This run uses the IHP SG13G2 PDK with a modified .lib file. The gates' delay, capacitance and power values were changed, so the results differ from those of the original IHP SG13G2. The other PDK files (.lef, .gds, wire RC) are unchanged.

<file path="config.mk">
export PLATFORM = ihp-sg13g2
export DESIGN_NAME = irq_coalesce
export DESIGN_NICKNAME = d
export VERILOG_FILES = /design/src/rtl/irq_coalesce.sv
export SDC_FILE = /design/constraint.sdc
export NUM_CORES = 1
export LEC_CHECK = 0
export BUFFER_PORTS_ARGS = -buffer_cell sg13g2_buf_2
export CORE_MARGIN = 25
export CORE_UTILIZATION = 34
export DETAILED_ROUTE_END_ITERATION = 16
export LIB_FILES = /design/modified/sg13g2_stdcell_typ_1p20V_25C.lib
export PLACE_DENSITY_LB_ADDON = 0.3
export SLEW_MARGIN = 20
export SYNTH_ARGS = -nofsm -noshare
export SYNTH_HDL_FRONTEND = slang
export SYNTH_SLANG_ARGS = --single-unit
export TNS_END_PERCENT = 50
</file>
<file path="constraint.sdc">
create_clock -name clk -period 6.58 [get_ports clk]
set_input_delay 1.316 -clock clk [delete_from_list [all_inputs] [get_ports clk]]
set_output_delay 1.316 -clock clk [all_outputs]
set_load 0.02 [all_outputs]
</file>
<file path="src/rtl/irq_coalesce.sv">
// -----------------------------------------------------------------------------
// irq_coalesce
//
// Interrupt coalescing stage placed after the sticky status register array.
// It counts new masked status events and raises one level interrupt when the
// event count reaches a threshold or when a timeout expires. After software
// acknowledges, it sends a one-cycle clear pulse back to the status registers.
//
// Ports
//   clk         clock
//   rst_n       asynchronous active-low reset
//   status      sticky status vector (dout of the status registers)
//   mask        1 = bit participates in event counting and irq
//   cnt_thresh  events needed to fire; 0 is treated as 1
//   timeout     max ACCUM cycles before firing; 0 disables the timeout
//   irq_ack     acknowledge pulse, honoured only while firing
//   irq         level interrupt (registered)
//   irq_src     masked status captured when the interrupt fired (registered)
//   st_clr      one-cycle clear pulse to the status registers (registered)
//   ev_cnt      current accumulated event count (registered)
// -----------------------------------------------------------------------------
module irq_coalesce #(
   parameter int BITS_W = 8,
   parameter int CNT_W  = 8,
   parameter int TMR_W  = 16
) (
   input  logic              clk,
   input  logic              rst_n,
   input  logic [BITS_W-1:0] status,
   input  logic [BITS_W-1:0] mask,
   input  logic [CNT_W-1:0]  cnt_thresh,
   input  logic [TMR_W-1:0]  timeout,
   input  logic              irq_ack,
   output logic              irq,
   output logic [BITS_W-1:0] irq_src,
   output logic              st_clr,
   output logic [CNT_W-1:0]  ev_cnt
);

   typedef enum logic [1:0] {
      ST_IDLE  = 2'd0,
      ST_ACCUM = 2'd1,
      ST_FIRE  = 2'd2,
      ST_CLEAR = 2'd3
   } state_t;

   localparam logic [CNT_W-1:0] CNT_MAX = {CNT_W{1'b1}};
   localparam logic [CNT_W-1:0] CNT_ONE = {{(CNT_W-1){1'b0}}, 1'b1};

   // Population count of a status vector, clamped to the counter range so a
   // wide vector can never wrap a narrow counter.
   function automatic logic [CNT_W-1:0] sat_popcount(input logic [BITS_W-1:0] v);
      int unsigned n;
      n = 32'd0;
      for (int i = 0; i < BITS_W; i++) begin
         n = n + 32'(v[i]);
      end
      if (n > 32'(CNT_MAX)) begin
         return CNT_MAX;
      end else begin
         return CNT_W'(n);
      end
   endfunction

   // Saturating add of two counter-width values.
   function automatic logic [CNT_W-1:0] sat_add(input logic [CNT_W-1:0] a,
                                                input logic [CNT_W-1:0] b);
      logic [CNT_W:0] s;
      s = {1'b0, a} + {1'b0, b};
      if (s[CNT_W]) begin
         return CNT_MAX;
      end else begin
         return s[CNT_W-1:0];
      end
   endfunction

   state_t              state_r;
   state_t              state_nxt_s;
   logic [BITS_W-1:0]   m_q_r;
   logic [CNT_W-1:0]    ev_cnt_r;
   logic [CNT_W-1:0]    ev_cnt_nxt_s;
   logic [TMR_W-1:0]    timer_r;
   logic [TMR_W-1:0]    timer_nxt_s;
   logic                irq_r;
   logic                irq_nxt_s;
   logic [BITS_W-1:0]   irq_src_r;
   logic [BITS_W-1:0]   irq_src_nxt_s;
   logic                st_clr_r;
   logic                st_clr_nxt_s;

   logic [BITS_W-1:0]   m_s;
   logic                m_any_s;
   logic [BITS_W-1:0]   rise_s;
   logic [CNT_W-1:0]    thr_s;
   logic [CNT_W-1:0]    pc_m_s;
   logic [CNT_W-1:0]    acc_nxt_s;
   logic [TMR_W:0]      tmr_inc_s;
   logic                timeout_hit_s;

   assign m_s       = status & mask;
   assign m_any_s   = |m_s;
   // A bit counts as a new event in ACCUM only on its 0->1 transition.
   assign rise_s    = m_s & ~m_q_r;
   assign thr_s     = (cnt_thresh == {CNT_W{1'b0}}) ? CNT_ONE : cnt_thresh;
   // IDLE counts every set masked bit, including residue surviving a clear.
   assign pc_m_s    = sat_popcount(m_s);
   assign acc_nxt_s = sat_add(ev_cnt_r, sat_popcount(rise_s));
   // One extra bit keeps timer+1 from wrapping before the compare.
   assign tmr_inc_s     = {1'b0, timer_r} + {{TMR_W{1'b0}}, 1'b1};
   assign timeout_hit_s = (timeout != {TMR_W{1'b0}}) && (tmr_inc_s >= {1'b0, timeout});

   // FSM state register.
   always_ff @(posedge clk or negedge rst_n) begin
      if (!rst_n) begin
         state_r <= ST_IDLE;
      end else begin
         state_r <= state_nxt_s;
      end
   end

   // Next-state and next-value logic for the coalescing FSM.
   always_comb begin
      state_nxt_s   = state_r;
      ev_cnt_nxt_s  = ev_cnt_r;
      timer_nxt_s   = timer_r;
      irq_nxt_s     = irq_r;
      irq_src_nxt_s = irq_src_r;
      st_clr_nxt_s  = 1'b0;

      case (state_r)
         ST_IDLE: begin
            if (!m_any_s) begin
               state_nxt_s = ST_IDLE;
            end else if (pc_m_s >= thr_s) begin
               state_nxt_s   = ST_FIRE;
               irq_nxt_s     = 1'b1;
               irq_src_nxt_s = m_s;
               ev_cnt_nxt_s  = pc_m_s;
            end else begin
               state_nxt_s  = ST_ACCUM;
               ev_cnt_nxt_s = pc_m_s;
               timer_nxt_s  = {TMR_W{1'b0}};
            end
         end

         ST_ACCUM: begin
            if (!m_any_s) begin
               // Events withdrawn (mask cleared or status read-cleared).
               state_nxt_s  = ST_IDLE;
               ev_cnt_nxt_s = {CNT_W{1'b0}};
               timer_nxt_s  = {TMR_W{1'b0}};
            end else if ((acc_nxt_s >= thr_s) || timeout_hit_s) begin
               // Threshold and timeout together still produce one fire.
               state_nxt_s   = ST_FIRE;
               irq_nxt_s     = 1'b1;
               irq_src_nxt_s = m_s;
               ev_cnt_nxt_s  = acc_nxt_s;
            end else begin
               state_nxt_s  = ST_ACCUM;
               ev_cnt_nxt_s = acc_nxt_s;
               timer_nxt_s  = tmr_inc_s[TMR_W-1:0];
            end
         end

         ST_FIRE: begin
            if (irq_ack) begin
               state_nxt_s  = ST_CLEAR;
               irq_nxt_s    = 1'b0;
               st_clr_nxt_s = 1'b1;
            end else begin
               state_nxt_s = ST_FIRE;
               irq_nxt_s   = 1'b1;
            end
         end

         ST_CLEAR: begin
            state_nxt_s  = ST_IDLE;
            irq_nxt_s    = 1'b0;
            ev_cnt_nxt_s = {CNT_W{1'b0}};
            timer_nxt_s  = {TMR_W{1'b0}};
         end

         default: begin
            state_nxt_s  = ST_IDLE;
            irq_nxt_s    = 1'b0;
            ev_cnt_nxt_s = {CNT_W{1'b0}};
            timer_nxt_s  = {TMR_W{1'b0}};
         end
      endcase
   end

   // Datapath and output registers; m_q tracks the masked vector every cycle.
   always_ff @(posedge clk or negedge rst_n) begin
      if (!rst_n) begin
         m_q_r     <= {BITS_W{1'b0}};
         ev_cnt_r  <= {CNT_W{1'b0}};
         timer_r   <= {TMR_W{1'b0}};
         irq_r     <= 1'b0;
         irq_src_r <= {BITS_W{1'b0}};
         st_clr_r  <= 1'b0;
      end else begin
         m_q_r     <= m_s;
         ev_cnt_r  <= ev_cnt_nxt_s;
         timer_r   <= timer_nxt_s;
         irq_r     <= irq_nxt_s;
         irq_src_r <= irq_src_nxt_s;
         st_clr_r  <= st_clr_nxt_s;
      end
   end

   assign irq     = irq_r;
   assign irq_src = irq_src_r;
   assign st_clr  = st_clr_r;
   assign ev_cnt  = ev_cnt_r;

endmodule

</file>
<file path="ihp-sg13g2_excerpts/config.mk">
# From ihp-sg13g2/config.mk (excerpt)
# A value set with ?= is a default, which the design's own settings replace.
export DONT_USE_CELLS += \
sg13g2_lgcp_1 \
sg13g2_sighold \
sg13g2_slgcp_1 \
sg13g2_dfrbp_2
export CORE_MARGIN ?= 17.5
export PLACE_DENSITY ?= 0.65
export MIN_ROUTING_LAYER    ?= Metal2
export MAX_ROUTING_LAYER    ?= Metal5
</file>
<file path="ihp-sg13g2_excerpts/tech.lef">
# From ihp-sg13g2/lef/sg13g2_tech.lef (excerpt)
LAYER Metal2
  TYPE ROUTING ;
  DIRECTION VERTICAL ;
  PITCH 0.48 ;
  WIDTH 0.20 ;
END Metal2
LAYER Metal3
  TYPE ROUTING ;
  DIRECTION HORIZONTAL ;
  PITCH 0.42 ;
  WIDTH 0.20 ;
END Metal3
LAYER Metal4
  TYPE ROUTING ;
  DIRECTION VERTICAL ;
  PITCH 0.48 ;
  WIDTH 0.20 ;
END Metal4
LAYER Metal5
  TYPE ROUTING ;
  DIRECTION HORIZONTAL ;
  PITCH 0.42 ;
  WIDTH 0.20 ;
END Metal5
# From ihp-sg13g2/lef/sg13g2_stdcell.lef (excerpt)
SITE CoreSite
  CLASS CORE ;
  SIZE 0.48 BY 3.78 ;
END CoreSite
</file>
<file path="ihp-sg13g2_excerpts/setRC.tcl">
# From ihp-sg13g2/setRC.tcl (excerpt)
# kohm/um and pF/um, for estimates until the routed wires are extracted.
set_layer_rc -layer Metal2 -resistance 2.53519E-03 -capacitance 1.69121E-04
set_layer_rc -layer Metal3 -resistance 1.54329E-03 -capacitance 1.82832E-04
set_layer_rc -layer Metal4 -resistance 6.31424E-04 -capacitance 1.66454E-04
set_layer_rc -layer Metal5 -resistance 6.84051E-04 -capacitance 8.57431E-05
set_wire_rc -signal -resistance 2.07259E-03 -capacitance 1.73072E-04
set_wire_rc -clock -resistance 2.48603E-03 -capacitance 1.44812E-04
</file>
<file path="ihp-sg13g2_excerpts/modified/cells.lib">
/* modified .lib: these are not the original PDK's values */
/* An excerpt, not the whole library; the values are the modified ones that the flow read. It holds,
   for a selection of cell families, the type with the most total area after synthesis of the first
   run. It also covers part of the worst setup path after layout of the first run. Some of that
   path's arcs have their delay table, with only the index points near the path's slews and loads.
   Where several tables fit an arc's edges, the slowest sets its delay; tables that set no delay on
   this path are left out. Further tables are examples, with their first few index points only.
   Everything else is left out. */
/* /design/modified/sg13g2_stdcell_typ_1p20V_25C.lib (modified) */
library (sg13g2_stdcell_typ_1p20V_25C) {
  delay_model : table_lookup;
  capacitive_load_unit (1,pf);
  leakage_power_unit : "1pW";
  time_unit : "1ns";
  voltage_unit : "1V";
  nom_voltage : 1.2;
  power_lut_template (POWER_7x7ds1) {
    variable_1 : input_transition_time;
    variable_2 : total_output_net_capacitance;
  }
  lu_table_template (TIMING_DELAY_7x7ds1) {
    variable_1 : input_net_transition;
    variable_2 : total_output_net_capacitance;
  }
  power_lut_template (passive_POWER_7x1ds1) {
    variable_1 : input_transition_time;
  }
  cell (sg13g2_a21oi_1) {
    area : 9.072;
    cell_leakage_power : 257.573;
    pin (Y) {
      direction : "output";
      function : "!((A1*A2)+B1)";
    }
    pin (A1) {
      direction : "input";
      capacitance : 0.00277281;
    }
    pin (A2) {
      direction : "input";
      capacitance : 0.00280553;
    }
    pin (B1) {
      direction : "input";
      capacitance : 0.00264803;
    }
  }
  cell (sg13g2_a221oi_1) {
    area : 14.5152;
    pin (Y) {
      direction : "output";
      function : "!((A1*A2)+(B1*B2)+C1)";
      timing () {
        related_pin : "A1";
        timing_sense : negative_unate;
        timing_type : combinational;
        when : "(A2 * B1 * !B2 * !C1)";
        cell_rise (TIMING_DELAY_7x7ds1) {
          index_1 ("0.0186, 0.0966");
          index_2 ("0.001, 0.0234");
          values ( \
            "0.130284, 0.374967", \
            "0.164867, 0.412116" \
          );
        }
      }
    }
    pin (A1) {
      direction : "input";
      capacitance : 0.00272923;
    }
    pin (A2) {
      direction : "input";
      capacitance : 0.00276227;
    }
    pin (B1) {
      direction : "input";
      capacitance : 0.00269057;
    }
    pin (B2) {
      direction : "input";
      capacitance : 0.00277894;
    }
    pin (C1) {
      direction : "input";
      capacitance : 0.00262743;
    }
  }
  cell (sg13g2_and2_1) {
    area : 9.072;
    cell_leakage_power : 312.375;
    pin (X) {
      direction : "output";
      function : "(A*B)";
    }
    pin (A) {
      direction : "input";
      capacitance : 0.00203405;
    }
    pin (B) {
      direction : "input";
      capacitance : 0.0020289;
    }
  }
  cell (sg13g2_and2_2) {
    area : 10.8864;
    pin (X) {
      direction : "output";
      function : "(A*B)";
      timing () {
        related_pin : "A";
        timing_sense : positive_unate;
        timing_type : combinational;
        cell_rise (TIMING_DELAY_7x7ds1) {
          index_1 ("0.174, 0.3294");
          index_2 ("0.001, 0.0468");
          values ( \
            "0.257151, 0.400569", \
            "0.324759, 0.475011" \
          );
        }
      }
    }
    pin (A) {
      direction : "input";
      capacitance : 0.00203091;
    }
    pin (B) {
      direction : "input";
      capacitance : 0.00204258;
    }
  }
  cell (sg13g2_buf_1) {
    area : 7.2576;
    cell_leakage_power : 298.959;
    pin (X) {
      direction : "output";
      function : "A";
    }
    pin (A) {
      direction : "input";
      capacitance : 0.00226339;
    }
  }
  cell (sg13g2_buf_2) {
    area : 9.072;
    pin (X) {
      direction : "output";
      function : "A";
      timing () {
        related_pin : "A";
        timing_sense : positive_unate;
        timing_type : combinational;
        cell_rise (TIMING_DELAY_7x7ds1) {
          index_1 ("0.0186, 0.0966");
          index_2 ("0.001, 0.0468, 0.078");
          values ( \
            "0.0846631, 0.190565, 0.25665", \
            "0.141198, 0.248732, 0.314744" \
          );
        }
      }
    }
    pin (A) {
      direction : "input";
      capacitance : 0.00261926;
    }
  }
  cell (sg13g2_dfrbpq_1) {
    area : 48.9888;
    cell_leakage_power : 760.669;
    pin (Q) {
      direction : "output";
      function : "IQ";
      timing () {
        related_pin : "CLK";
        timing_sense : non_unate;
        timing_type : rising_edge;
        cell_rise (TIMING_DELAY_7x7ds1) {
          index_1 ("0.0186, 0.0966");
          index_2 ("0.001, 0.0234");
          values ( \
            "0.236031, 0.33455", \
            "0.292763, 0.39215" \
          );
        }
      }
    }
    pin (CLK) {
      direction : "input";
      capacitance : 0.00210496;
      internal_power () {
        rise_power (passive_POWER_7x1ds1) {
          index_1 ("0.0186, 0.0966, 0.174");
          values ( \
            "0.013698, 0.013219, 0.0132518" \
          );
        }
      }
    }
    pin (D) {
      direction : "input";
      capacitance : 0.00107891;
    }
    pin (RESET_B) {
      direction : "input";
      capacitance : 0.00386586;
    }
    ff (IQ,IQN) {
      clear : "RESET_B'";
      clocked_on : "CLK";
      next_state : "D";
    }
  }
  cell (sg13g2_inv_1) {
    area : 5.4432;
    cell_leakage_power : 84.4243;
    pin (Y) {
      direction : "output";
      function : "!(A)";
      timing () {
        related_pin : "A";
        timing_sense : negative_unate;
        timing_type : combinational;
        cell_rise (TIMING_DELAY_7x7ds1) {
          index_1 ("0.0186, 0.0966");
          index_2 ("0.001, 0.0234");
          values ( \
            "0.0374278, 0.154512", \
            "0.0724968, 0.23183" \
          );
        }
      }
    }
    pin (A) {
      direction : "input";
      capacitance : 0.00246601;
    }
  }
  cell (sg13g2_mux2_1) {
    area : 18.144;
    cell_leakage_power : 416.313;
    pin (X) {
      direction : "output";
      function : "(!S*A0)+(S*A1)";
    }
    pin (A0) {
      direction : "input";
      capacitance : 0.0020298;
    }
    pin (A1) {
      direction : "input";
      capacitance : 0.00210577;
    }
    pin (S) {
      direction : "input";
      capacitance : 0.00368673;
    }
  }
  cell (sg13g2_mux2_2) {
    area : 19.9584;
    pin (X) {
      direction : "output";
      function : "(!S*A0)+(S*A1)";
      timing () {
        related_pin : "S";
        timing_sense : negative_unate;
        timing_type : combinational;
        when : "(A0 * !A1)";
        cell_fall (TIMING_DELAY_7x7ds1) {
          index_1 ("0.174, 0.3294, 0.6408");
          index_2 ("0.001, 0.0468");
          values ( \
            "0.341252, 0.466309", \
            "0.389973, 0.51496", \
            "0.461084, 0.585836" \
          );
        }
      }
    }
    pin (A0) {
      direction : "input";
      capacitance : 0.00202362;
    }
    pin (A1) {
      direction : "input";
      capacitance : 0.00209895;
    }
    pin (S) {
      direction : "input";
      capacitance : 0.00368079;
    }
  }
  cell (sg13g2_nand2_1) {
    area : 7.2576;
    cell_leakage_power : 135.68;
    pin (Y) {
      direction : "output";
      function : "!(A*B)";
    }
    pin (A) {
      direction : "input";
      capacitance : 0.00294365;
    }
    pin (B) {
      direction : "input";
      capacitance : 0.00303768;
    }
  }
  cell (sg13g2_nand3_1) {
    area : 9.072;
    pin (Y) {
      direction : "output";
      function : "!(A*B*C)";
      timing () {
        related_pin : "B";
        timing_sense : negative_unate;
        timing_type : combinational;
        cell_rise (TIMING_DELAY_7x7ds1) {
          index_1 ("0.0186, 0.0966, 0.174");
          index_2 ("0.001, 0.0234");
          values ( \
            "0.0292418, 0.0921643", \
            "0.0564765, 0.135059", \
            "0.071409, 0.169691" \
          );
        }
      }
    }
    pin (A) {
      direction : "input";
      capacitance : 0.00293737;
    }
    pin (B) {
      direction : "input";
      capacitance : 0.00306968;
    }
    pin (C) {
      direction : "input";
      capacitance : 0.00303875;
    }
  }
  cell (sg13g2_nor2_1) {
    area : 7.2576;
    cell_leakage_power : 222.235;
    pin (Y) {
      direction : "output";
      function : "!(A+B)";
    }
    pin (A) {
      direction : "input";
      capacitance : 0.00307109;
    }
    pin (B) {
      direction : "input";
      capacitance : 0.00294825;
    }
  }
  cell (sg13g2_nor3_1) {
    area : 9.072;
    pin (Y) {
      direction : "output";
      function : "!(A+B+C)";
      timing () {
        related_pin : "B";
        timing_sense : negative_unate;
        timing_type : combinational;
        cell_fall (TIMING_DELAY_7x7ds1) {
          index_1 ("0.0186, 0.0966, 0.174");
          index_2 ("0.001, 0.0234");
          values ( \
            "0.0303698, 0.0852599", \
            "0.0616386, 0.136991", \
            "0.0792385, 0.176163" \
          );
        }
      }
    }
    pin (A) {
      direction : "input";
      capacitance : 0.00304109;
    }
    pin (B) {
      direction : "input";
      capacitance : 0.00305248;
    }
    pin (C) {
      direction : "input";
      capacitance : 0.00292775;
    }
  }
  cell (sg13g2_o21ai_1) {
    area : 9.072;
    cell_leakage_power : 196.292;
    pin (Y) {
      direction : "output";
      function : "!((A1+A2)*B1)";
      timing () {
        related_pin : "B1";
        timing_sense : negative_unate;
        timing_type : combinational;
        when : "(!A1 * A2)";
        cell_rise (TIMING_DELAY_7x7ds1) {
          index_1 ("0.0186, 0.0966");
          index_2 ("0.001, 0.0234, 0.039");
          values ( \
            "0.030143, 0.119442, 0.179574", \
            "0.0574908, 0.169344, 0.230783" \
          );
        }
      }
      internal_power () {
        related_pin : "B1";
        rise_power (POWER_7x7ds1) {
          index_1 ("0.0186, 0.0966");
          index_2 ("0.001, 0.0234, 0.039");
          values ( \
            "0.00258921, 0.00337439, 0.00336273", \
            "0.00235473, 0.00301353, 0.00307311" \
          );
        }
      }
    }
    pin (A1) {
      direction : "input";
      capacitance : 0.00320297;
    }
    pin (A2) {
      direction : "input";
      capacitance : 0.00317357;
    }
    pin (B1) {
      direction : "input";
      capacitance : 0.00304915;
    }
  }
  cell (sg13g2_or2_1) {
    area : 9.072;
    pin (X) {
      direction : "output";
      function : "(A+B)";
      timing () {
        related_pin : "B";
        timing_sense : positive_unate;
        timing_type : combinational;
        cell_rise (TIMING_DELAY_7x7ds1) {
          index_1 ("0.0966, 0.174, 0.3294");
          index_2 ("0.001, 0.0234, 0.039");
          values ( \
            "0.152002, 0.268729, 0.34524", \
            "0.189716, 0.307926, 0.384152", \
            "0.241863, 0.36618, 0.442029" \
          );
        }
      }
    }
    pin (A) {
      direction : "input";
      capacitance : 0.00204906;
    }
    pin (B) {
      direction : "input";
      capacitance : 0.00190661;
    }
  }
  cell (sg13g2_or4_1) {
    area : 14.5152;
    cell_leakage_power : 310.272;
    pin (X) {
      direction : "output";
      function : "(A+B+C+D)";
    }
    pin (A) {
      direction : "input";
      capacitance : 0.00214792;
    }
    pin (B) {
      direction : "input";
      capacitance : 0.00207263;
    }
    pin (C) {
      direction : "input";
      capacitance : 0.00204544;
    }
    pin (D) {
      direction : "input";
      capacitance : 0.0019773;
    }
  }
  cell (sg13g2_xnor2_1) {
    area : 14.5152;
    cell_leakage_power : 292.15;
    pin (Y) {
      direction : "output";
      function : "!(A^B)";
      internal_power () {
        related_pin : "B";
        rise_power (POWER_7x7ds1) {
          index_1 ("0.0186, 0.0966, 0.174");
          index_2 ("0.001, 0.0234, 0.039");
          values ( \
            "0.011932, 0.0118824, 0.0116117", \
            "0.0114262, 0.0116627, 0.0116052", \
            "0.0114346, 0.0116836, 0.0116011" \
          );
        }
      }
    }
    pin (A) {
      direction : "input";
      capacitance : 0.00427256;
    }
    pin (B) {
      direction : "input";
      capacitance : 0.00386712;
    }
  }
  cell (sg13g2_xor2_1) {
    area : 14.5152;
    pin (X) {
      direction : "output";
      function : "(A^B)";
      timing () {
        related_pin : "A";
        timing_sense : positive_unate;
        timing_type : combinational;
        when : "!B";
        cell_fall (TIMING_DELAY_7x7ds1) {
          index_1 ("0.0966, 0.174");
          index_2 ("0.001, 0.0234");
          values ( \
            "0.199355, 0.306311", \
            "0.232599, 0.342518" \
          );
        }
      }
    }
    pin (A) {
      direction : "input";
      capacitance : 0.00436641;
    }
    pin (B) {
      direction : "input";
      capacitance : 0.00390306;
    }
  }
}
</file>
# results with the modified .lib
-- Cells and area after synthesis of the first run, for the excerpt's cell types
- instances and area (library cell ; count ; total area (sq um)):
    dfrbpq_1 ; 44 ; 2155.5
    o21ai_1 ; 53 ; 480.8
    xnor2_1 ; 30 ; 435.5
    a21oi_1 ; 42 ; 381.0
    nand2_1 ; 49 ; 355.6
    nor2_1 ; 39 ; 283.0
    nand3_1 ; 28 ; 254.0
    mux2_1 ; 11 ; 199.6
    inv_1 ; 32 ; 174.2
    a221oi_1 ; 11 ; 159.7
    and2_1 ; 16 ; 145.2
    buf_1 ; 20 ; 145.2
    nor3_1 ; 16 ; 145.2
    or4_1 ; 8 ; 116.1
    or2_1 ; 9 ; 81.6
    xor2_1 ; 5 ; 72.6
    buf_2 ; 5 ; 45.4
    mux2_2 ; 1 ; 20.0
    and2_2 ; 1 ; 10.9
    other types (17) ; 109 ; 1289.6
    all cells ; 529 ; 6950.5

-- Worst setup path after layout of the first run, arc by arc
Extracted parasitics: loads include the wires, and delays are computed at the effective capacitance, not at the whole load.
- path kind: input -> register
- arrival at the input port: 1.3160 ns
- arcs (library cell ; arc ; edges ; wire delay to the input (ns) ; input slew (ns) ; fanout ; load capacitance (pF) ; arc delay (ns) ; arrival at the output (ns)):
    buf_2 ; A to X ; rise to rise ; 0.0000 ; 0.0001 ; 2 ; 0.0076 ; 0.0864 ; 1.4025
    nand3b_1 ; C to Y ; rise to fall ; 0.0000 ; 0.0394 ; 4 ; 0.0174 ; 0.1658 ; 1.5684
    xor2_1 ; A to X ; fall to fall ; 0.0001 ; 0.1628 ; 1 ; 0.0044 ; 0.2443 ; 1.8128
    xnor2_1 ; B to Y ; fall to rise ; 0.0000 ; 0.1141 ; 5 ; 0.0257 ; 0.4060 ; 2.2188
    mux2_2 ; S to X ; rise to fall ; 0.0004 ; 0.4107 ; 4 ; 0.0133 ; 0.4421 ; 2.6613
    a221oi_1 ; A1 to Y ; fall to rise ; 0.0001 ; 0.0839 ; 2 ; 0.0077 ; 0.2332 ; 2.8946
    or2_1 ; B to X ; rise to rise ; 0.0001 ; 0.1983 ; 4 ; 0.0165 ; 0.2804 ; 3.1750
    a221oi_1 ; A1 to Y ; rise to fall ; 0.0001 ; 0.1366 ; 3 ; 0.0143 ; 0.2040 ; 3.3791
    o21ai_1 ; A1 to Y ; fall to rise ; 0.0002 ; 0.1672 ; 6 ; 0.0239 ; 0.3276 ; 3.7069
    and2_2 ; A to X ; rise to rise ; 0.0004 ; 0.3042 ; 5 ; 0.0185 ; 0.3707 ; 4.0780
    and4_1 ; D to X ; rise to rise ; 0.0001 ; 0.1111 ; 2 ; 0.0077 ; 0.3497 ; 4.4277
    nor3_1 ; B to Y ; rise to fall ; 0.0001 ; 0.1024 ; 1 ; 0.0046 ; 0.0755 ; 4.5033
    o21ai_1 ; B1 to Y ; fall to rise ; 0.0000 ; 0.0525 ; 4 ; 0.0184 ; 0.1186 ; 4.6219
    nand3_1 ; C to Y ; rise to fall ; 0.0003 ; 0.2493 ; 3 ; 0.0139 ; 0.2020 ; 4.8242
    buf_1 ; A to X ; fall to fall ; 0.0001 ; 0.1602 ; 7 ; 0.0301 ; 0.2636 ; 5.0879
    buf_1 ; A to X ; fall to fall ; 0.0003 ; 0.1508 ; 6 ; 0.0223 ; 0.2328 ; 5.3210
    or4_1 ; C to X ; fall to fall ; 0.0003 ; 0.1193 ; 1 ; 0.0049 ; 0.3752 ; 5.6965
    nand3_1 ; B to Y ; fall to rise ; 0.0000 ; 0.0847 ; 1 ; 0.0049 ; 0.0656 ; 5.7622
- arrival: 5.7622 ns
- required time: 6.6761 ns
- setup slack: 0.9138 ns

# results with the modified .lib
==> out/results.txt, run 1 <==
Post CTS Setup Buffer Count - 0
critical path class - in2reg
Core Rows - 37
number of register bits inferred by synthesis - 44
Nets - 638
total via count in the routed design - 3,881
type of the most critical hold path - reg2reg
Synth Area per Inst - 13.1 sq um
status - complete, no violations
endpoint required time on the critical path - 6.68 ns
share of the clock period used by the worst path - 86.1%
Port Buffers - 60
Die Span X - 193 um
Tapcell Cnt - 0
arrival time at the worst endpoint - 5.76 ns
Post-DP HPWL - 12,500 um
total routed wire length on the Metal2 layer - 8310 um
count of cells resized by post-cts repair - 0
DRC violations left - 0
Placer Congestion - 0.492
number of buffers inserted by hold repair at cts - 0
synth cell count leaders - o21ai_1, nand2_1, dfrbpq_1
pwr/cell area - 158 mW/mm^2
Total Routing Usage GR - 5.55%
combinational group share of total power - 32.0%
static leakage - 1570 nW
ports placed on the boundary - 61
area of all placed cells without fillers - 0.00758 sq mm
reg-to-reg startpoint - m_q_r[6]$_DFF_PN0_
drt first-iter violations - 147
final critical delay including setup and external delays - 5.67 ns
final cell count without fillers - 597
total length of routed wires - 15,200 um
Setup crit start kind - input port
number of sinks on the clock net - 44
achievable frequency - 176 MHz
clk slew on worst S/H paths - 0.04 ns
sequential area share after synthesis - 31.0%
clock tree buffer depth - 2
final slew viol count - 0
share of the synthesized area in compound gates (AO/OA/AOI/OAI) - 18.1%
Synthesized Nets - 572
Int Power - 0.906 mW
synthesis warning total - 1
Yosys top cell area share - 31.0%
endpoints failing setup - 0
VDD IR max - 1680 uV
clock root buffer - buf_8
Worst R2R Path Depth - 17
Metal3 wire length - 6410 um
crit-path max FO - 7
antenna diode instance count - 0
initial antenna violation count - 0
post-synthesis cell area - 0.00695 sq mm
source of the critical timing path - status[6]
power share of the clock group - 19.9%
transition time at the pin with the least slew margin - 0.534 ns
worst skew pair latency - 0.28 ns
Core Region - 0.0199 sq mm
net load switching power - 0.287 mW
number of cells in the design after placement - 584
total clock buffers created by CTS - 9
reported max-cap violation count - 0
Max-slew headroom - 78.7%
first-pass GRT wire length - 24,000 um
overflow left after global routing - 0
vias per cell - 6.50
cell with the most instances after synthesis - o21ai_1
per-cell routed wire length - 25.5 um
Hold Crit Start - timer_r[3]$_DFFE_PN0P_
fraction of power consumed by sequential logic - 48.1%
count of different cell masters after synthesis - 36
Antenna Nets Post-Route - 0
TritonCTS clock tree - done
number of iterations in the first detailed-routing pass - 4
final hold violations - 0
initial standard-cell utilization of the core - 35.0%
summed negative setup slack over all endpoints - 0 ns
xor/xnor share of the synthesized area - 7.31%
Total Die Area - 0.0372 sq mm
fraction of final layout cells with drive strength greater than 1 - 13.9%
pin count of the biggest net entering global routing - 9
Worst setup EP type - flip-flop
Primary FF master, synth - dfrbpq_1
RSZ-0062 raised after global routing - false
number of H-tree branching levels - 3
basic-gate share of the synthesized area counting and, or, nand and nor cells - 32.3%
Fill cells - 1,317
switching share of power - 24.0%
multiplexer share of the synthesized area - 3.16%
PnR Total Power - 1.19 mW
number of global-route vias before repair - 3,824
overall die height - 193 um
max-fanout violation count - 0
Detail Route Metal4 WL - 502 um
Synth Instances - 529
Setup Skew - 0.00456 ns
cell area after placement - 0.00734 sq mm
Hold Path Depth - 2
area growth from synthesis to final layout - 9.06%
final standard cell utilization of the core - 38.1%
largest cells by area after synthesis - dfrbpq_1, o21ai_1, xnor2_1, a21oi_1, nand2_1
main combinational cell family by area after synthesis - simple AND/OR/NAND/NOR gates
cell type with the largest total area after synthesis - dfrbpq_1
## placed cells by master (no fill, tap or decap), drive strengths merged
cell type | netlist | routed
a21o | 6 | 6
a21oi | 44 | 44
a221oi | 11 | 11
a22oi | 12 | 12
and2 | 17 | 17
and3 | 3 | 3
and4 | 4 | 4
buf | 34 | 102
dfrbpq | 44 | 44
inv | 35 | 35
mux2 | 12 | 12
nand2 | 49 | 49
nand2b | 8 | 8
nand3 | 28 | 28
nand3b | 12 | 12
nand4 | 25 | 25
nor2 | 43 | 43
nor2b | 11 | 11
nor3 | 17 | 17
nor4 | 6 | 6
o21ai | 53 | 53
or2 | 9 | 9
or3 | 3 | 3
or4 | 8 | 8
xnor2 | 30 | 30
xor2 | 5 | 5
## cell families (layout without fill, tap and decap cells)
group / after synthesis / after routing
simple gates: 243 / 243
xor+xnor: 35 / 35
buf+inv: 69 / 137
compound gates: 126 / 126
flops: 44 / 44
mux: 12 / 12
## stage by stage
stage | worst slack, ns | hold slack [ns]
3_3_place_gp | 0.898 | 0.445
3_5_place_dp | 0.708 | 0.460
5_1_grt | 0.517 | 0.505
2_1_floorplan | 1.37 | 0.416
6_report | 0.914 | 0.469
4_1_cts | 0.988 | 0.470
## power by group through the flow
stage	logic [mW]	registers, mW	clock network, mW
6_report	0.382	0.575	0.238
5_1_grt	0.419	0.581	0.251
4_1_cts	0.383	0.575	0.240
3_5_place_dp	0.380	0.582	0
2_1_floorplan	0.266	0.589	0
3_3_place_gp	0.376	0.579	0
## critical path, cell delays in order
cell and delay (ns):
buf_2 0.09, nand3b_1 0.17, xor2_1 0.24, xnor2_1 0.41, mux2_2 0.44, a221oi_1 0.23
or2_1 0.28, a221oi_1 0.20, o21ai_1 0.33, and2_2 0.37, and4_1 0.35, nor3_1 0.08
o21ai_1 0.12, nand3_1 0.20, buf_1 0.26, buf_1 0.23, or4_1 0.38, nand3_1 0.07
## final cells by class
cell class / instances / area [sq um] / area share [%]
flip-flops and latches: 44 / 2160 / 28.4
repair buffers: 89 / 755 / 9.96
clock buffers: 13 / 241 / 3.18
inverters: 35 / 196 / 2.58
multi-input cells: 416 / 4230 / 55.8
## registers in the layout (all words and copies together), names as in the netlist
signal / flops
st_clr: 1
irq_src: 8
state_r: 2
m_q_r: 8
irq: 1
ev_cnt: 8
timer_r: 16
## worst paths after layout
check / endpoint / slack, ns
worst max-delay path: timer_r[2]$_DFFE_PN0P_ / 0.91
worst min-delay path: timer_r[3]$_DFFE_PN0P_ / 0.47
worst max register to register: timer_r[2]$_DFFE_PN0P_ / 1.73
worst min register to register: timer_r[3]$_DFFE_PN0P_ / 0.47
max in group asynchronous: ev_cnt[6]$_DFFE_PN0P_ / 4.00
min in group asynchronous: m_q_r[1]$_DFF_PN0_ / 1.37
## per-layer routing
layer / share of wire, % / vias up / track usage (%)
Metal1: - / 2034 / -
Metal2: 54 / 1772 / 14.4
Metal4: 3.3 / 2 / 0.145
Metal3: 42 / 73 / 8.34
Metal5: 0.20 / - / 0
(Power assumes the default switching activity.)
==> inputs of run 2 (changes only) <==
- TNS_END_PERCENT: 50 -> 100
- clock period: 6.58 -> 7.3 ns (I/O delays scaled with it)
# results with the modified .lib
==> run 2 against run 1 <==
Compared with the run above:
- global-route usage is 0.080 points higher
- die area stayed put
- largest cell class unchanged
- clock power is 11% lower
- total power is 10% lower
- via count is 0.72% higher
- first-iteration DRC count is 15% higher
- critical path depth is 1 lower
- clock skew is 0.0027 ns higher
- core utilization hardly changed
- critical path type unchanged
- register-to-register slack better by 0.77 ns
==> out/results.txt, run 2 (synthesis gave the netlist of run 1 again) <==
share of the clock period used by the worst path - 79.4%
switching share of power - 23.9%
number of H-tree branching levels - 3
number of global-route vias before repair - 3,908
final critical delay including setup and external delays - 5.79 ns
per-cell routed wire length - 25.5 um
Placer Congestion - 0.494
status - complete, no violations
total length of routed wires - 15,200 um
DRC violations left - 0
Metal4 usage - 0.182%
clock root buffer - buf_8
reported max-cap violation count - 0
master of the slowest instance on the critical path - mux2_2
endpoints failing setup - 0
cell area after placement - 0.00733 sq mm
Hold Crit Start - timer_r[3]$_DFFE_PN0P_
reg-to-reg setup timing slack - 2.50 ns
fraction of final layout cells with drive strength greater than 1 - 13.9%
crit-path max FO - 8
clock tree buffer depth - 2
number of sinks on the clock net - 44
Worst setup EP type - flip-flop
Setup crit start kind - input port
initial standard-cell utilization of the core - 35.0%
max-fanout violation count - 0
cells along the critical path - buf_2 -> nand3b_1 -> xor2_1 -> xnor2_1 -> mux2_2 -> a221oi_1 -> or2_1 -> a221oi_1 -> o21ai_1 -> and2_2 -> and4_1 -> nor3_1 -> o21ai_1 -> nand3_1 -> a21oi_2 -> buf_1 -> mux2_1
overflow left after global routing - 0
Core Rows - 37
number of flip-flops in the largest register - 16
fraction of power consumed by sequential logic - 48.2%
Die Span X - 193 um
summed negative setup slack over all endpoints - 0 ns
critical path's largest stage delay - 0.44 ns
Worst Hold Slack - 0.477 ns
Largest Register - timer_r
Post CTS Setup Buffer Count - 0
worst min-delay path endpoint - timer_r[3]$_DFFE_PN0P_
achievable frequency - 173 MHz
transition time at the pin with the least slew margin - 0.528 ns
overall die height - 193 um
VDD IR max - 2480 uV
GR Metal3 Demand/Resource - 8.58%
Nets - 637
Worst R2R Path Depth - 16
GR Metal2 Demand/Resource - 14.4%
count of cells resized by post-cts repair - 0
ports placed on the boundary - 61
number of cells in the design after placement - 583
final cell count without fillers - 596
total clock buffers created by CTS - 9
pwr/cell area - 142 mW/mm^2
clk slew on worst S/H paths - 0.04 ns
number of iterations in the first detailed-routing pass - 4
Setup Skew - 0.00725 ns
top library cells by usage in the layout, fill and taps aside - buf_2, o21ai_1, nand2_1
final standard cell utilization of the core - 38.1%
static leakage - 1570 nW
power share of the clock group - 19.8%
RSZ-0062 raised after global routing - false
antenna diode instance count - 0
first-pass GRT wire length - 24,500 um
TritonCTS clock tree - done
combinational group share of total power - 31.9%
Max-slew headroom - 78.9%
Total Routing Usage GR - 5.63%
Int Power - 0.817 mW
pin count of the biggest net entering global routing - 9
area of all placed cells without fillers - 0.00757 sq mm
critical path class - in2reg
Fill cells - 1,313
worst skew pair latency - 0.28 ns
worst reg2reg endpoint - irq_src[7]$_DFFE_PN0P_
footprint of the multi-input gates - 0.00423 sq mm
register cell area after layout - 0.00216 sq mm
final hold violations - 0
Tapcell Cnt - 0
area growth from synthesis to final layout - 8.95%
Post-DP HPWL - 12,500 um
Antenna Nets Post-Route - 0
Core Region - 0.0199 sq mm
total via count in the routed design - 3,909
grt peak-use layer - Metal2
type of the most critical hold path - reg2reg
Port Buffers - 60
net load switching power - 0.256 mW
reg-to-reg startpoint - m_q_r[6]$_DFF_PN0_
Hold Path Depth - 2
vias per cell - 6.56
final slew viol count - 0
number of buffers inserted by hold repair at cts - 0
drt first-iter violations - 169
initial antenna violation count - 0
most common cell after layout, fill and taps aside - buf_2
Total Die Area - 0.0372 sq mm
endpoint required time on the critical path - 7.38 ns
arrival time at the worst endpoint - 5.88 ns
run 2: power by group through the flow:
stage               sequential (mW)  clock [mW]  combinational, mW
floorplan                     0.531           0              0.240
global placement              0.524           0              0.337
detailed placement            0.525           0              0.342
CTS                           0.519       0.215              0.344
global route                  0.523       0.225              0.380
finish                        0.518       0.213              0.343
run 2: how the worst max path moves through the flow:
stage | to | start | slack, ns
floorplan | timer_r[7]$_DFFE_PN0P_ | status[6] | 1.95
global placement | irq_src[4]$_DFFE_PN0P_ | status[6] | 1.42
detailed placement | irq_src[4]$_DFFE_PN0P_ | status[5] | 1.26
CTS | irq_src[4]$_DFFE_PN0P_ | status[5] | 1.54
global route | irq_src[4]$_DFFE_PN0P_ | status[5] | 1.06
finish | irq_src[7]$_DFFE_PN0P_ | status[5] | 1.51
run 2: area by class of cell:
type / count / share of cell area (%)
timing repair buffer: 88 / 9.87
sequential: 44 / 28.5
inverter: 35 / 2.59
multi-input combinational: 416 / 55.9
clock buffer: 13 / 3.19
run 2: worst max-delay path: cells and delay by family:
family	cells	cell delay, ns
AND/OR/NAND/NOR	6	1.56
AO/OA/AOI/OAI	5	1.00
multiplexers	2	0.80
XOR/XNOR	2	0.65
buffers and inverters	2	0.41
run 2: routing by layer:
layer	vias up	routed length (um)	share of wire [%]
Metal1	2033	-	-
Metal2	1798	8420	55
Metal3	78	6390	42
Metal4	0	400	2.6
Metal5	-	0	0
run 2: per-stage QoR:
step | power (mW) | setup slack (ns)
3_5_place_dp | 0.867 | 1.26
6_report | 1.07 | 1.51
2_1_floorplan | 0.771 | 1.95
4_1_cts | 1.08 | 1.54
5_1_grt | 1.13 | 1.06
3_3_place_gp | 0.861 | 1.42
==> inputs of run 3 (changes only) <==
- ABC_AREA: default -> 1
- clock period: 7.3 -> 5.8 ns (I/O delays scaled with it)
# results with the modified .lib
==> run 3 against run 2 <==
Compared with the run above:
- combinational power increased by 3%
- highest routed layer is now Metal5
- worst hold slack worse by 0.058 ns
- clock skew grew 0.0029 ns
==> out/results.txt, run 3 <==
status - complete, no violations
most common cell after layout, fill and taps aside - nand2_1
max-fanout violation count - 0
RSZ-0062 raised after global routing - false
Fill cells - 1,222
number of global-route vias before repair - 3,397
Max-slew headroom - 86.7%
number of flip-flops in the largest register - 16
Total Routing Usage GR - 5.20%
number of H-tree branching levels - 3
Port Buffers - 60
pin count of the biggest net entering global routing - 9
count of different cell masters after synthesis - 29
cell type with the largest total area after synthesis - dfrbpq_1
master of the slowest instance on the critical path - buf_1
final slew viol count - 0
initial antenna violation count - 0
Antenna Nets Post-Route - 0
Worst setup EP type - flip-flop
Post CTS Setup Buffer Count - 0
Largest Register - timer_r
final standard cell utilization of the core - 38.6%
arrival time at the worst endpoint - 4.75 ns
Synth Instances - 511
initial standard-cell utilization of the core - 34.9%
endpoints failing setup - 0
largest cells by area after synthesis - dfrbpq_1, nand2_1, nor2_1, nand2_2, inv_1
overall die height - 185 um
Setup Skew - 0.0102 ns
count of cells resized by post-cts repair - 0
first-pass GRT wire length - 20,400 um
Nets - 637
Yosys top cell area share - 34.7%
fraction of final layout cells with drive strength greater than 1 - 22.3%
crit-path max FO - 8
cell with the most instances after synthesis - nand2_1
clk slew on worst S/H paths - 0.07 ns
number of cells in the design after placement - 583
pwr/cell area - 168 mW/mm^2
share of the clock period used by the worst path - 79.3%
Setup crit start kind - input port
DRC violations left - 0
reported max-cap violation count - 0
per-cell routed wire length - 21.7 um
most frequent cell on the critical path - nand2_1
endpoint required time on the critical path - 5.95 ns
number of buffers inserted by hold repair at cts - 0
ports placed on the boundary - 61
Placer Congestion - 0.508
overflow left after global routing - 0
transition time at the pin with the least slew margin - 0.334 ns
Primary FF master, synth - dfrbpq_1
vias per cell - 5.47
type of the most critical hold path - reg2reg
synth cell count leaders - nand2_1, nor2_1, inv_1
final hold violations - 0
TritonCTS clock tree - done
static leakage - 1370 nW
area growth from synthesis to final layout - 10.3%
drt first-iter violations - 171
achievable frequency - 217 MHz
Synth Area per Inst - 12.2 sq um
cell area after placement - 0.00670 sq mm
Total Die Area - 0.0343 sq mm
total via count in the routed design - 3,258
number of register bits inferred by synthesis - 44
total length of routed wires - 12,900 um
register cell area after layout - 0.00216 sq mm
Die Span X - 185 um
post-synthesis cell area - 0.00621 sq mm
Synthesized Nets - 554
worst skew pair latency - 0.37 ns
Tapcell Cnt - 0
sequential area share after synthesis - 34.7%
Core Rows - 35
summed negative setup slack over all endpoints - 0 ns
top library cells by usage in the layout, fill and taps aside - nand2_1, nor2_1, inv_1
number of iterations in the first detailed-routing pass - 5
footprint of the multi-input gates - 0.00338 sq mm
synthesis warning total - 1
VDD IR max - 3820 uV
clock root buffer - buf_4
final critical delay including setup and external delays - 4.60 ns
PnR Total Power - 1.15 mW
Core Region - 0.0178 sq mm
critical path's largest stage delay - 0.29 ns
number of sinks on the clock net - 44
critical path class - in2reg
final cell count without fillers - 596
antenna diode instance count - 0
Post-DP HPWL - 10,900 um
area of all placed cells without fillers - 0.00686 sq mm
total clock buffers created by CTS - 9
clock tree buffer depth - 2
run 3: changes by cell type after synthesis, moves of 11 or more:
cell / before / now
buf_1: 20 / 1
nor3_1: 16 / 4
mux2_1: 11 / 0
o21ai_1: 53 / 25
inv_1: 32 / 68
xnor2_1: 30 / 12
nor2_1: 39 / 71
nand2_1: 49 / 101
a21oi_1: 42 / 12
nand2_2: 0 / 38
and2_1: 16 / 3
run 3: metal layers:
metal   up-vias  wire length (um)  part of all wire [%]  global-route usage (%)
Metal5        -                 5                 0.039                       0
Metal4        2               208                   1.6                       0
Metal3       51              5540                    43                    8.18
Metal2     1393              7180                    56                    13.2
Metal1     1812                 -                     -                       -
run 3: cells by family after synthesis:
logic type / Yosys count / share of synthesized area [%]
AO/OA/AOI/OAI: 51 / 7.99
XOR/XNOR: 16 / 3.74
buffers and inverters: 90 / 10.9
flip-flops: 44 / 34.7
AND/OR/NAND/NOR: 310 / 42.7
run 3: report_power, final:
part,switching [mW],internal [mW],total (mW)
Combinational,0.180,0.174,0.354
Clock,0.0623,0.101,0.165
Sequential,0.0283,0.607,0.636
Total,0.271,0.882,1.15
run 3: worst paths after layout:
kind                       cells after the start                 endpoint  slack [ns]                   start
setup / recovery                              41   irq_src[1]$_DFFE_PN0P_        1.20                 mask[1]
max in group asynchronous                      5  timer_r[13]$_DFFE_PN0P_        3.33                   rst_n
hold / removal                                 2   timer_r[2]$_DFFE_PN0P_        0.42  timer_r[2]$_DFFE_PN0P_
hold reg to reg                                2   timer_r[2]$_DFFE_PN0P_        0.42  timer_r[2]$_DFFE_PN0P_
min in group asynchronous                      1    ev_cnt[5]$_DFFE_PN0P_        1.12                   rst_n
setup reg to reg                              33  timer_r[11]$_DFFE_PN0P_        1.64  timer_r[1]$_DFFE_PN0P_
run 3: metrics by stage:
stage | hold WS [ns] | setup WS, ns
floorplan | 0.375 | 1.63
global placement | 0.386 | 1.00
detailed placement | 0.389 | 0.873
CTS | 0.418 | 1.23
global route | 0.444 | 0.801
finish | 0.419 | 1.20
run 3: layout make-up:
class	count	area share [%]
clock buffer	13	2.33
inverter	79	6.56
sequential	44	31.4
multi-input combinational	377	49.3
timing repair buffer	83	10.4
run 3: worst max-delay path: cells and delay by family:
kind / cells / cell delay (ns)
and+or+nand+nor: 37 / 2.95
buffers and inverters: 3 / 0.56
AOI/OAI and AO/OA: 1 / 0.07
